[src/rtl/dot_product_pkg.sv]
// Shared types and sizing helpers for the streaming dot-product engine.
package dot_product_pkg;

    typedef enum logic [0:0] {
        ACCUM = 1'b0,
        HOLD  = 1'b1
    } state_e;

    // Width that holds N_TAPS full-scale products without overflow in either mode.
    function automatic int acc_width(input int data_w, input int n_taps);
        return 2 * data_w + $clog2(n_taps);
    endfunction

endpackage

[src/rtl/dot_product_mac_mac_unit.sv]
// Combinational extend-multiply-add: acc_out = acc_in + x*h at accumulator width.
module mac_unit #(
    parameter int DATA_W = 4,
    parameter int ACC_W  = 12,
    parameter int SIGNED = 0
) (
    input  logic [DATA_W-1:0] x,
    input  logic [DATA_W-1:0] h,
    input  logic [ACC_W-1:0]  acc_in,
    output logic [ACC_W-1:0]  acc_out
);

    logic signed [ACC_W-1:0] x_ext;
    logic signed [ACC_W-1:0] h_ext;
    logic signed [ACC_W-1:0] prod;

    generate
        if (SIGNED != 0) begin : g_sext
            assign x_ext = ACC_W'($signed(x));
            assign h_ext = ACC_W'($signed(h));
        end else begin : g_zext
            assign x_ext = ACC_W'(x);
            assign h_ext = ACC_W'(h);
        end
    endgenerate

    // Truncating to ACC_W is exact: the true product always fits.
    assign prod    = x_ext * h_ext;
    assign acc_out = acc_in + $unsigned(prod);

endmodule

[src/rtl/dot_product_mac.sv]
// Streaming dot-product engine: accumulates N_TAPS (x, h) pairs, then holds the sum for the consumer.
module dot_product_mac
    import dot_product_pkg::*;
#(
    parameter int   DATA_W = 4,
    parameter int   N_TAPS = 10,
    parameter int   SIGNED = 0,
    localparam int  ACC_W  = acc_width(DATA_W, N_TAPS),
    localparam int  CNT_W  = (N_TAPS > 1) ? $clog2(N_TAPS) : 1
) (
    input  logic              clk,
    input  logic              rst,
    input  logic              clr,
    input  logic              in_valid,
    output logic              in_ready,
    input  logic [DATA_W-1:0] x_in,
    input  logic [DATA_W-1:0] h_in,
    output logic              out_valid,
    input  logic              out_ready,
    output logic [ACC_W-1:0]  out_data,
    output logic              busy
);

    state_e                state;
    logic [ACC_W-1:0]      acc;
    logic [CNT_W-1:0]      tap_cnt;
    logic [ACC_W-1:0]      acc_next;
    logic                  accept;
    logic                  last_tap;
    logic                  release_out;

    mac_unit #(
        .DATA_W (DATA_W),
        .ACC_W  (ACC_W),
        .SIGNED (SIGNED)
    ) u_mac (
        .x       (x_in),
        .h       (h_in),
        .acc_in  (acc),
        .acc_out (acc_next)
    );

    // In HOLD a new pair may only enter when the held result leaves the same cycle.
    assign in_ready    = !clr && ((state == ACCUM) || out_ready);
    assign accept      = in_valid && in_ready;
    assign last_tap    = (tap_cnt == CNT_W'(N_TAPS - 1));
    assign release_out = (state == HOLD) && out_ready;
    assign busy        = (tap_cnt != '0);

    always_ff @(posedge clk or posedge rst) begin
        if (rst) begin
            state     <= ACCUM;
            acc       <= '0;
            tap_cnt   <= '0;
            out_data  <= '0;
            out_valid <= 1'b0;
        end else begin
            if (release_out) begin
                out_valid <= 1'b0;
                state     <= ACCUM;
            end
            // clr only aborts the partial sum; a held result still completes its handshake.
            if (clr) begin
                acc     <= '0;
                tap_cnt <= '0;
            end else if (accept) begin
                if (last_tap) begin
                    out_data  <= acc_next;
                    out_valid <= 1'b1;
                    acc       <= '0;
                    tap_cnt   <= '0;
                    state     <= HOLD;
                end else begin
                    acc     <= acc_next;
                    tap_cnt <= tap_cnt + CNT_W'(1);
                end
            end
        end
    end

endmodule

[config.mk]
export PLATFORM = ihp-sg13g2
export DESIGN_NAME = dot_product_mac
export DESIGN_NICKNAME = d
export VERILOG_FILES = /design/src/rtl/dot_product_pkg.sv /design/src/rtl/dot_product_mac_mac_unit.sv /design/src/rtl/dot_product_mac.sv
export SDC_FILE = /design/constraint.sdc
export NUM_CORES = 1
export LEC_CHECK = 0
export ABC_AREA = 1
export BUFFER_PORTS_ARGS = -buffer_cell sg13g2_buf_2
export CAP_MARGIN = 20
export CORE_MARGIN = 20
export CORE_UTILIZATION = 47
export CTS_CLUSTER_DIAMETER = 200
export CTS_CLUSTER_SIZE = 8
export DETAILED_ROUTE_END_ITERATION = 10
export GPL_TIMING_DRIVEN = 1
export PLACE_DENSITY = 0.65
export SYNTH_ARGS = -nofsm -noshare
export SYNTH_HDL_FRONTEND = slang
export SYNTH_SLANG_ARGS = --single-unit
[constraint.sdc]
create_clock -name clk -period 2.3 [get_ports clk]
set_clock_uncertainty 0.05 [all_clocks]
set_input_delay 0.23 -clock clk [delete_from_list [all_inputs] [get_ports clk]]
set_output_delay 0.23 -clock clk [all_outputs]
set_load 0.05 [all_outputs]
==> impl_metrics.prom, run 1 <==
# TYPE chip_impl_metric gauge
chip_impl_metric{name="core_area",unit="µm²"} 7260
chip_impl_metric{name="vias",unit=""} 1694
chip_impl_metric{name="post-layout-total-power",unit="mW"} 1.35
chip_impl_metric{name="grt.overflow.total",unit=""} 0
chip_impl_metric{name="design.final.nets",unit=""} 318
chip_impl_metric{name="yosysWarnings",unit=""} 1
chip_impl_info{name="setup.worst_path.class",value="input port to flop"} 1
chip_impl_metric{name="placedCellCount",unit=""} 292
chip_impl_metric{name="avgRoutedWirePerCell",unit="µm"} 18.9
chip_impl_metric{name="maxSlewViolCount",unit=""} 0
chip_impl_metric{name="syn_avg_cell_area",unit="µm²"} 14.0
chip_impl_metric{name="timing.setup.tns",unit="ps"} 0
chip_impl_metric{name="postLayoutCellArea",unit="µm²"} 4070
chip_impl_metric{name="dr_wl_metal4",unit="µm"} 66
chip_impl_metric{name="post_synth_num_cell_types",unit=""} 28
chip_impl_metric{name="post_layout_nonfiller_instances",unit=""} 305
chip_impl_metric{name="numCtsBuffers",unit=""} 9
chip_impl_metric{name="cts_htree_levels",unit=""} 3
chip_impl_metric{name="detailed_place.area",unit="µm²"} 3900
chip_impl_metric{name="ir_worst_vdd",unit="mV"} 4.24
chip_impl_metric{name="worst_skew_pair.late_latency",unit="ps"} 220
chip_impl_metric{name="drc_errors_left",unit=""} 0
chip_impl_metric{name="first_global_vias",unit=""} 1821
chip_impl_metric{name="wl_metal2",unit="µm"} 3030
chip_impl_metric{name="start_util",unit=""} 0.498
chip_impl_metric{name="worst-endpoint-arrival",unit="ps"} 2120
chip_impl_metric{name="postLayoutCoreUtil",unit=""} 0.560
chip_impl_metric{name="crit_required",unit="ps"} 2350
chip_impl_metric{name="postSynthNetCount",unit=""} 272
chip_impl_metric{name="route.final.wire_length",unit="µm"} 5760
chip_impl_metric{name="drt-initial-drc-count",unit=""} 52
chip_impl_metric{name="gr-usage-all-layers",unit=""} 0.0538
chip_impl_metric{name="die_h",unit="µm"} 128
chip_impl_metric{name="powerDensity",unit="nW/µm²"} 332
chip_impl_info{name="worstHoldPathType",value="input port to flop"} 1
chip_impl_metric{name="n_antenna_cell",unit=""} 0
chip_impl_metric{name="grt_first_pass_wirelength",unit="µm"} 9890
chip_impl_metric{name="detailed_place_hpwl",unit="µm"} 4700
chip_impl_metric{name="drv_fanout",unit=""} 0
chip_impl_metric{name="max-cap-violations",unit=""} 0
chip_impl_metric{name="achievable-frequency",unit="MHz"} 482
chip_impl_metric{name="well_tap_count",unit=""} 0
chip_impl_metric{name="routed-wl-metal3",unit="µm"} 2670
chip_impl_info{name="status",value="completed"} 1
chip_impl_metric{name="place_congestion",unit=""} 0.502
chip_impl_metric{name="drive_gt1_frac",unit=""} 0.226
chip_impl_info{name="cts_root_buffer",value="sg13g2_buf_4"} 1
chip_impl_metric{name="timing_worst_slew_pin_value",unit="ps"} 246
chip_impl_metric{name="number_of_optimization_iterations_in_the_first_detailed_route_pass",unit=""} 4
chip_impl_metric{name="drt-vias-per-instance",unit=""} 5.55
chip_impl_metric{name="ioPinCount",unit=""} 28
chip_impl_metric{name="clk_pin_slew",unit="ps"} 40
chip_impl_metric{name="core.rowCount",unit=""} 22
chip_impl_metric{name="fillCellCount",unit=""} 417
chip_impl_metric{name="critPathMaxFanout",unit=""} 4
chip_impl_info{name="crit_end_element",value="flop"} 1
chip_impl_metric{name="horizontal_die_dimension",unit="µm"} 128
chip_impl_info{name="startpoint_type",value="input port"} 1
chip_impl_metric{name="final.min_clock_period",unit="ps"} 2070
chip_impl_metric{name="synth_area",unit="µm²"} 3620
chip_impl_metric{name="max_slew_headroom",unit=""} 0.902
chip_impl_metric{name="hold_viol_final",unit=""} 0
chip_impl_metric{name="route.antenna.remaining_nets",unit=""} 0
chip_impl_metric{name="min_period_over_period",unit=""} 0.902
chip_impl_info{name="tritoncts",value="done"} 1
chip_impl_metric{name="postSynthRegisterBits",unit=""} 30
chip_impl_metric{name="ys_seq_area_frac",unit=""} 0.406
chip_impl_metric{name="clock_sink_count",unit=""} 30
chip_impl_info{name="top_routing_layer_in_use",value="Metal4"} 1
chip_impl_metric{name="die-area",unit="µm²"} 16300
chip_impl_metric{name="area_growth_syn_to_layout",unit="%"} 12.5
chip_impl_metric{name="finalSetupViolations",unit=""} 0
chip_impl_metric{name="clockBufferDepth",unit=""} 2
chip_impl_metric{name="count_of_port_buffers_added_during_placement",unit=""} 27
chip_impl_metric{name="antenna_found_initial",unit=""} 0
chip_impl_metric{name="synthesis.instances",unit=""} 259
chip_impl_metric{name="static-leakage-power",unit="nW"} 217
chip_impl_metric{name="grt_start_max_net_pins",unit=""} 9
-- routing by layer --
layer,vias to the layer above,global-route usage
Metal5,-,0
Metal2,742,0.124
Metal3,12,0.0942
Metal4,0,0
Metal1,940,-
-- sequential cells by signal, indices dropped and copies added (netlist names) --
name and flops:
tap_cnt 4, acc 12, state 1, out_data 12, out_valid 1
-- cells in the mapped netlist (all sizes together) --
cell     n  area, µm²
or2      2       20.0
nand4    2       21.8
xor2     8        116
nor4     3       32.7
nor2b    8       83.5
and3     2       25.4
nand2   63        523
a21o     1       12.7
o21ai   13        118
xnor2   15        218
inv     36        200
dfrbpq  30       1470
nor2    19        145
a21oi   12        131
buf      3       23.6
and2     1       9.07
mux2    10        181
nor3     4       43.5
nand3   25        227
nand2b   2       18.1
-- report_power, final --
part	internal, mW	switching (mW)
clock network	0.145	0.121
registers	0.766	0.0174
logic	0.117	0.182
total	1.03	0.320
-- logic make-up after synthesis --
group,Yosys count,synth area share
AO/OA/AOI/OAI,26,0.0722
buffers and inverters,39,0.0617
XOR/XNOR,23,0.0923
flip-flops,30,0.406
multiplexers,10,0.0502
AND/OR/NAND/NOR,131,0.317
-- area by class of cell --
type	count	area [µm²]	share of cell area
clock buffer	9	131	0.0321
sequential	30	1470	0.361
inverter	36	200	0.0490
timing repair buffer	38	325	0.0798
multi-input combinational	190	1930	0.475
clock inverter	2	10.9	0.00267
-- per-stage QoR --
| step | worst slack [ps] | hold WS (ps) |
|---|---|---|
| after detailed placement | -47.7 | 239 |
| final | 225 | 130 |
| after floorplan | 321 | 224 |
| after global placement | 0.490 | 240 |
| after CTS | 170 | 120 |
| after global routing | -7.22 | 114 |
-- worst max-delay path, cell delays in order --
cell            delay [ps]
sg13g2_buf_2            80
sg13g2_nand2_2          70
sg13g2_inv_1            50
sg13g2_nand2_2          70
sg13g2_nand3_1          70
sg13g2_and2_1          120
sg13g2_xor2_1          150
sg13g2_xnor2_1         140
sg13g2_inv_1            50
sg13g2_o21ai_1         110
sg13g2_nand2_1         110
sg13g2_nand2_2          60
sg13g2_nand2_2          60
sg13g2_nand2_2          40
sg13g2_nand2_1          60
sg13g2_nand2_2          50
sg13g2_nand2_2          60
sg13g2_nand3_1          50
sg13g2_nand3_1         150
sg13g2_nor2b_2         110
sg13g2_nand2_2          90
sg13g2_nand2_2          40
sg13g2_nand3_1          60
sg13g2_nand2_1          40
-- cells in the final DEF (no fill, tap or decap), types with 5 or more instances in the layout --
cell type        Yosys  final
sg13g2_buf_4         0      9
sg13g2_xor2_1        8      8
sg13g2_nand3_1      25     25
sg13g2_a21oi_2       4      5
sg13g2_nand2_1      45     44
sg13g2_mux2_1       10     10
sg13g2_a21oi_1       8      7
sg13g2_xnor2_1      15     15
sg13g2_buf_2         1     27
sg13g2_inv_1        34     36
sg13g2_nor2b_1       5      5
sg13g2_nand2_2      18     19
sg13g2_buf_1         2     11
sg13g2_nor2_1       17     17
sg13g2_dfrbpq_1     30     30
sg13g2_o21ai_1      13     13
-- worst paths after layout --
| path | startpoint | endpoint | slack, ps | cells past startpoint |
|---|---|---|---|---|
| worst min register to register | out_data[11] | out_data[11] | 250 | 2 |
| max in group asynchronous | rst | out_data[4] | 1400 | 4 |
| worst max-delay path | h_in[2] | acc[11] | 230 | 24 |
| min in group asynchronous | rst | out_data[6] | 270 | 2 |
| worst min-delay path | clr | tap_cnt[3] | 130 | 2 |
| worst max register to register | acc[0] | acc[11] | 550 | 18 |
-- what timing repair did --
action | in CTS | in global routing
endpoints found under the setup margin | 0 | 4
resized for setup | 0 | 2
hold buffers | 0 | 0
setup buffers | 0 | 2
Note: power is estimated with default switching activity, not from simulation.
==> inputs of run 2 (changes only) <==
CELL_PAD_IN_SITES_DETAIL_PLACEMENT = 0   (was not set)
CELL_PAD_IN_SITES_GLOBAL_PLACEMENT = 1   (was not set)
CORE_UTILIZATION = 45   (was 47)
PLACE_DENSITY = 0.78   (was 0.65)
==> run 2 against run 1 <==
Non-clock buffer count down 2. Worst setup slack improved by 7.8 ps. Cell count shrank 0.66%. Clock power about the same. Via count decreased by 3.1%. Die area increased by 3.0%. Combinational power is 2% lower.
==> impl_metrics.prom, run 2 (same netlist as run 1, synthesis figures left out) <==
# TYPE chip_impl_metric gauge
chip_impl_info{name="status",value="completed"} 1
chip_impl_metric{name="internal_power",unit="mW"} 1.03
chip_impl_info{name="hold_path_start",value="clr"} 1
chip_impl_metric{name="numCtsBuffers",unit=""} 9
chip_impl_metric{name="placedCellCount",unit=""} 291
chip_impl_metric{name="place_congestion",unit=""} 0.497
chip_impl_metric{name="worst-endpoint-arrival",unit="ps"} 2100
chip_impl_metric{name="p_switching",unit="mW"} 0.316
chip_impl_metric{name="finalSetupViolations",unit=""} 0
chip_impl_info{name="cp_slowest_cell",value="sg13g2_xor2_1"} 1
chip_impl_metric{name="reg2regPathDepth",unit=""} 17
chip_impl_info{name="r2r_end",value="acc[9]"} 1
chip_impl_info{name="path_cells",value="buf_2 -> nand2_2 -> xnor2_1 -> xnor2_1 -> xor2_1 -> xnor2_1 -> nor2b_2 -> nor3_2 -> nor3_1 -> nor2_2 -> nand2_2 -> nand2_2 -> nand2_2 -> nand3_1 -> nand3_1 -> buf_1 -> nor2b_1 -> nand2_1 -> o21ai_1"} 1
chip_impl_metric{name="static-leakage-power",unit="nW"} 247
chip_impl_metric{name="core.rowCount",unit=""} 23
chip_impl_metric{name="post_layout_nonfiller_instances",unit=""} 303
chip_impl_metric{name="count_of_port_buffers_added_during_placement",unit=""} 27
chip_impl_metric{name="clock_sink_count",unit=""} 30
chip_impl_info{name="cp_common_cell",value="sg13g2_nand2_2"} 1
chip_impl_metric{name="place_ws",unit="ps"} -15.1
chip_impl_metric{name="worst-r2r-setup-slack",unit="ps"} 570
chip_impl_info{name="crit_end_element",value="flop"} 1
chip_impl_metric{name="critical_path.max_stage_delay",unit="ps"} 180
chip_impl_metric{name="cts_htree_levels",unit=""} 3
chip_impl_info{name="worstHoldPathType",value="input port to flop"} 1
chip_impl_metric{name="final.min_clock_period",unit="ps"} 2070
chip_impl_info{name="timing.hold.worst_endpoint",value="tap_cnt[1]"} 1
chip_impl_metric{name="hold_viol_final",unit=""} 0
chip_impl_metric{name="critical_path.n_buffers_inverters",unit=""} 2
chip_impl_metric{name="start_util",unit=""} 0.466
chip_impl_metric{name="die-area",unit="µm²"} 16800
chip_impl_metric{name="grt_start_max_net_pins",unit=""} 9
chip_impl_metric{name="combPwrFrac",unit=""} 0.219
chip_impl_metric{name="horizontal_die_dimension",unit="µm"} 130
chip_impl_metric{name="detailed_place_hpwl",unit="µm"} 4640
chip_impl_metric{name="route.final.wire_length",unit="µm"} 5770
chip_impl_metric{name="critPathMaxFanout",unit=""} 4
chip_impl_info{name="cts_root_buffer",value="sg13g2_buf_4"} 1
chip_impl_info{name="r2r_start",value="acc[0]"} 1
chip_impl_metric{name="min_period_over_period",unit=""} 0.899
chip_impl_metric{name="avgRoutedWirePerCell",unit="µm"} 19.0
chip_impl_metric{name="clockBufferDepth",unit=""} 2
chip_impl_metric{name="achievable-frequency",unit="MHz"} 484
chip_impl_metric{name="clk_pin_slew",unit="ps"} 40
chip_impl_metric{name="route.antenna.remaining_nets",unit=""} 0
chip_impl_metric{name="well_tap_count",unit=""} 0
chip_impl_metric{name="number_of_optimization_iterations_in_the_first_detailed_route_pass",unit=""} 4
chip_impl_metric{name="postLayoutCellArea",unit="µm²"} 4050
chip_impl_metric{name="power_frac_clock",unit=""} 0.197
chip_impl_metric{name="design.final.nets",unit=""} 316
chip_impl_info{name="path_delay_family",value="simple AND/OR/NAND/NOR gates"} 1
chip_impl_metric{name="max-cap-violations",unit=""} 0
chip_impl_metric{name="gr-usage-all-layers",unit=""} 0.0514
chip_impl_info{name="mostFrequentLayoutCells",value="sg13g2_nand2_1, sg13g2_inv_1, sg13g2_dfrbpq_1"} 1
chip_impl_metric{name="ir_worst_vdd",unit="mV"} 4.09
chip_impl_metric{name="max_slew_headroom",unit=""} 0.887
chip_impl_metric{name="sw_frac_of_total",unit=""} 0.236
chip_impl_info{name="mostFrequentLayoutCell",value="sg13g2_nand2_1"} 1
chip_impl_metric{name="drc_errors_left",unit=""} 0
chip_impl_metric{name="maxSlewViolCount",unit=""} 0
chip_impl_info{name="setup.worst_path.class",value="input port to flop"} 1
chip_impl_metric{name="seqPwrFrac",unit=""} 0.584
chip_impl_metric{name="area_growth_syn_to_layout",unit="%"} 11.8
chip_impl_metric{name="die_h",unit="µm"} 130
chip_impl_metric{name="drv_fanout",unit=""} 0
chip_impl_metric{name="detailed_place.area",unit="µm²"} 3900
chip_impl_metric{name="worst_skew_pair.late_latency",unit="ps"} 220
chip_impl_metric{name="grt.overflow.total",unit=""} 0
chip_impl_metric{name="first_global_vias",unit=""} 1760
chip_impl_metric{name="timing_worst_slew_pin_value",unit="ps"} 284
chip_impl_metric{name="antenna_found_initial",unit=""} 0
chip_impl_metric{name="core_area",unit="µm²"} 7760
chip_impl_metric{name="worst_slack",unit="ps"} 233
chip_impl_metric{name="grt_first_pass_wirelength",unit="µm"} 9880
chip_impl_metric{name="drt-initial-drc-count",unit=""} 75
chip_impl_metric{name="drive_gt1_frac",unit=""} 0.221
chip_impl_metric{name="vias",unit=""} 1642
chip_impl_info{name="top_regs",value="acc: 12 flops, out_data: 12 flops, tap_cnt: 4 flops"} 1
chip_impl_metric{name="ioPinCount",unit=""} 28
chip_impl_metric{name="drt-vias-per-instance",unit=""} 5.42
chip_impl_info{name="tritoncts",value="done"} 1
chip_impl_metric{name="crit_required",unit="ps"} 2340
chip_impl_metric{name="n_antenna_cell",unit=""} 0
chip_impl_metric{name="min_path_cells",unit=""} 2
chip_impl_metric{name="powerDensity",unit="nW/µm²"} 332
chip_impl_info{name="startpoint_type",value="input port"} 1
run 2: cell types whose count changed in the layout (fill, tap and decap cells not counted), sizes merged:
cell / change
buf: -2
run 2: cell type report:
type,instances,area [µm²]
Multi-Input combinational cell,190,1930
Sequential cell,30,1470
Clock inverter,2,10.9
Clock buffer,9,131
Fill cell,473,3720
Inverter,36,200
Timing Repair Buffer,36,310
run 2: worst max path at each step:
stage	start	endpoint	slack, ps	cells past startpoint
CTS	x_in[2]	out_data[11]	220	23
finish	x_in[1]	acc[8]	230	19
global route	h_in[1]	acc[9]	-10	20
global placement	x_in[1]	acc[11]	-10	21
detailed placement	x_in[2]	out_data[11]	-20	21
floorplan	h_in[2]	out_data[11]	320	20
run 2: layer usage:
layer | vias up | wire length (µm) | GRT usage
Metal5 | - | 0 | 0
Metal4 | 0 | 68 | 0
Metal3 | 6 | 2620 | 0.0821
Metal2 | 702 | 3080 | 0.130
Metal1 | 934 | - | -
run 2: repair_timing:
item	in CTS	in global routing
setup buffers	0	1
setup endpoints to repair	0	4
hold buffers	0	0
resized for setup	0	0
run 2: worst register-to-register path: cells and delay by family (launching register included):
family | cells | stage delay, ps
DFF | 1 | 190
xor gates and xnor gates | 1 | 100
buffers and inverters | 4 | 260
AOI/OAI and AO/OA | 5 | 490
and+or+nand+nor | 7 | 520
run 2: per-stage QoR:
step	total power, mW	hold WS (ps)	utilization	TNS (ps)
after floorplan	1.02	224	-	0
after global placement	1.08	239	0.502	-17.7
after detailed placement	1.09	238	0.502	-15.1
after CTS	1.35	129	0.520	0
after global routing	1.41	115	0.521	-18.0
final	1.34	134	0.521	0
run 2: power by group through the flow:
stage               logic (mW)  registers [mW]  clock network [mW]
floorplan                0.233           0.790                   0
global placement         0.294           0.791                   0
detailed placement       0.296           0.792                   0
CTS                      0.298           0.784               0.271
global route             0.329           0.787               0.295
finish                   0.294           0.784               0.265
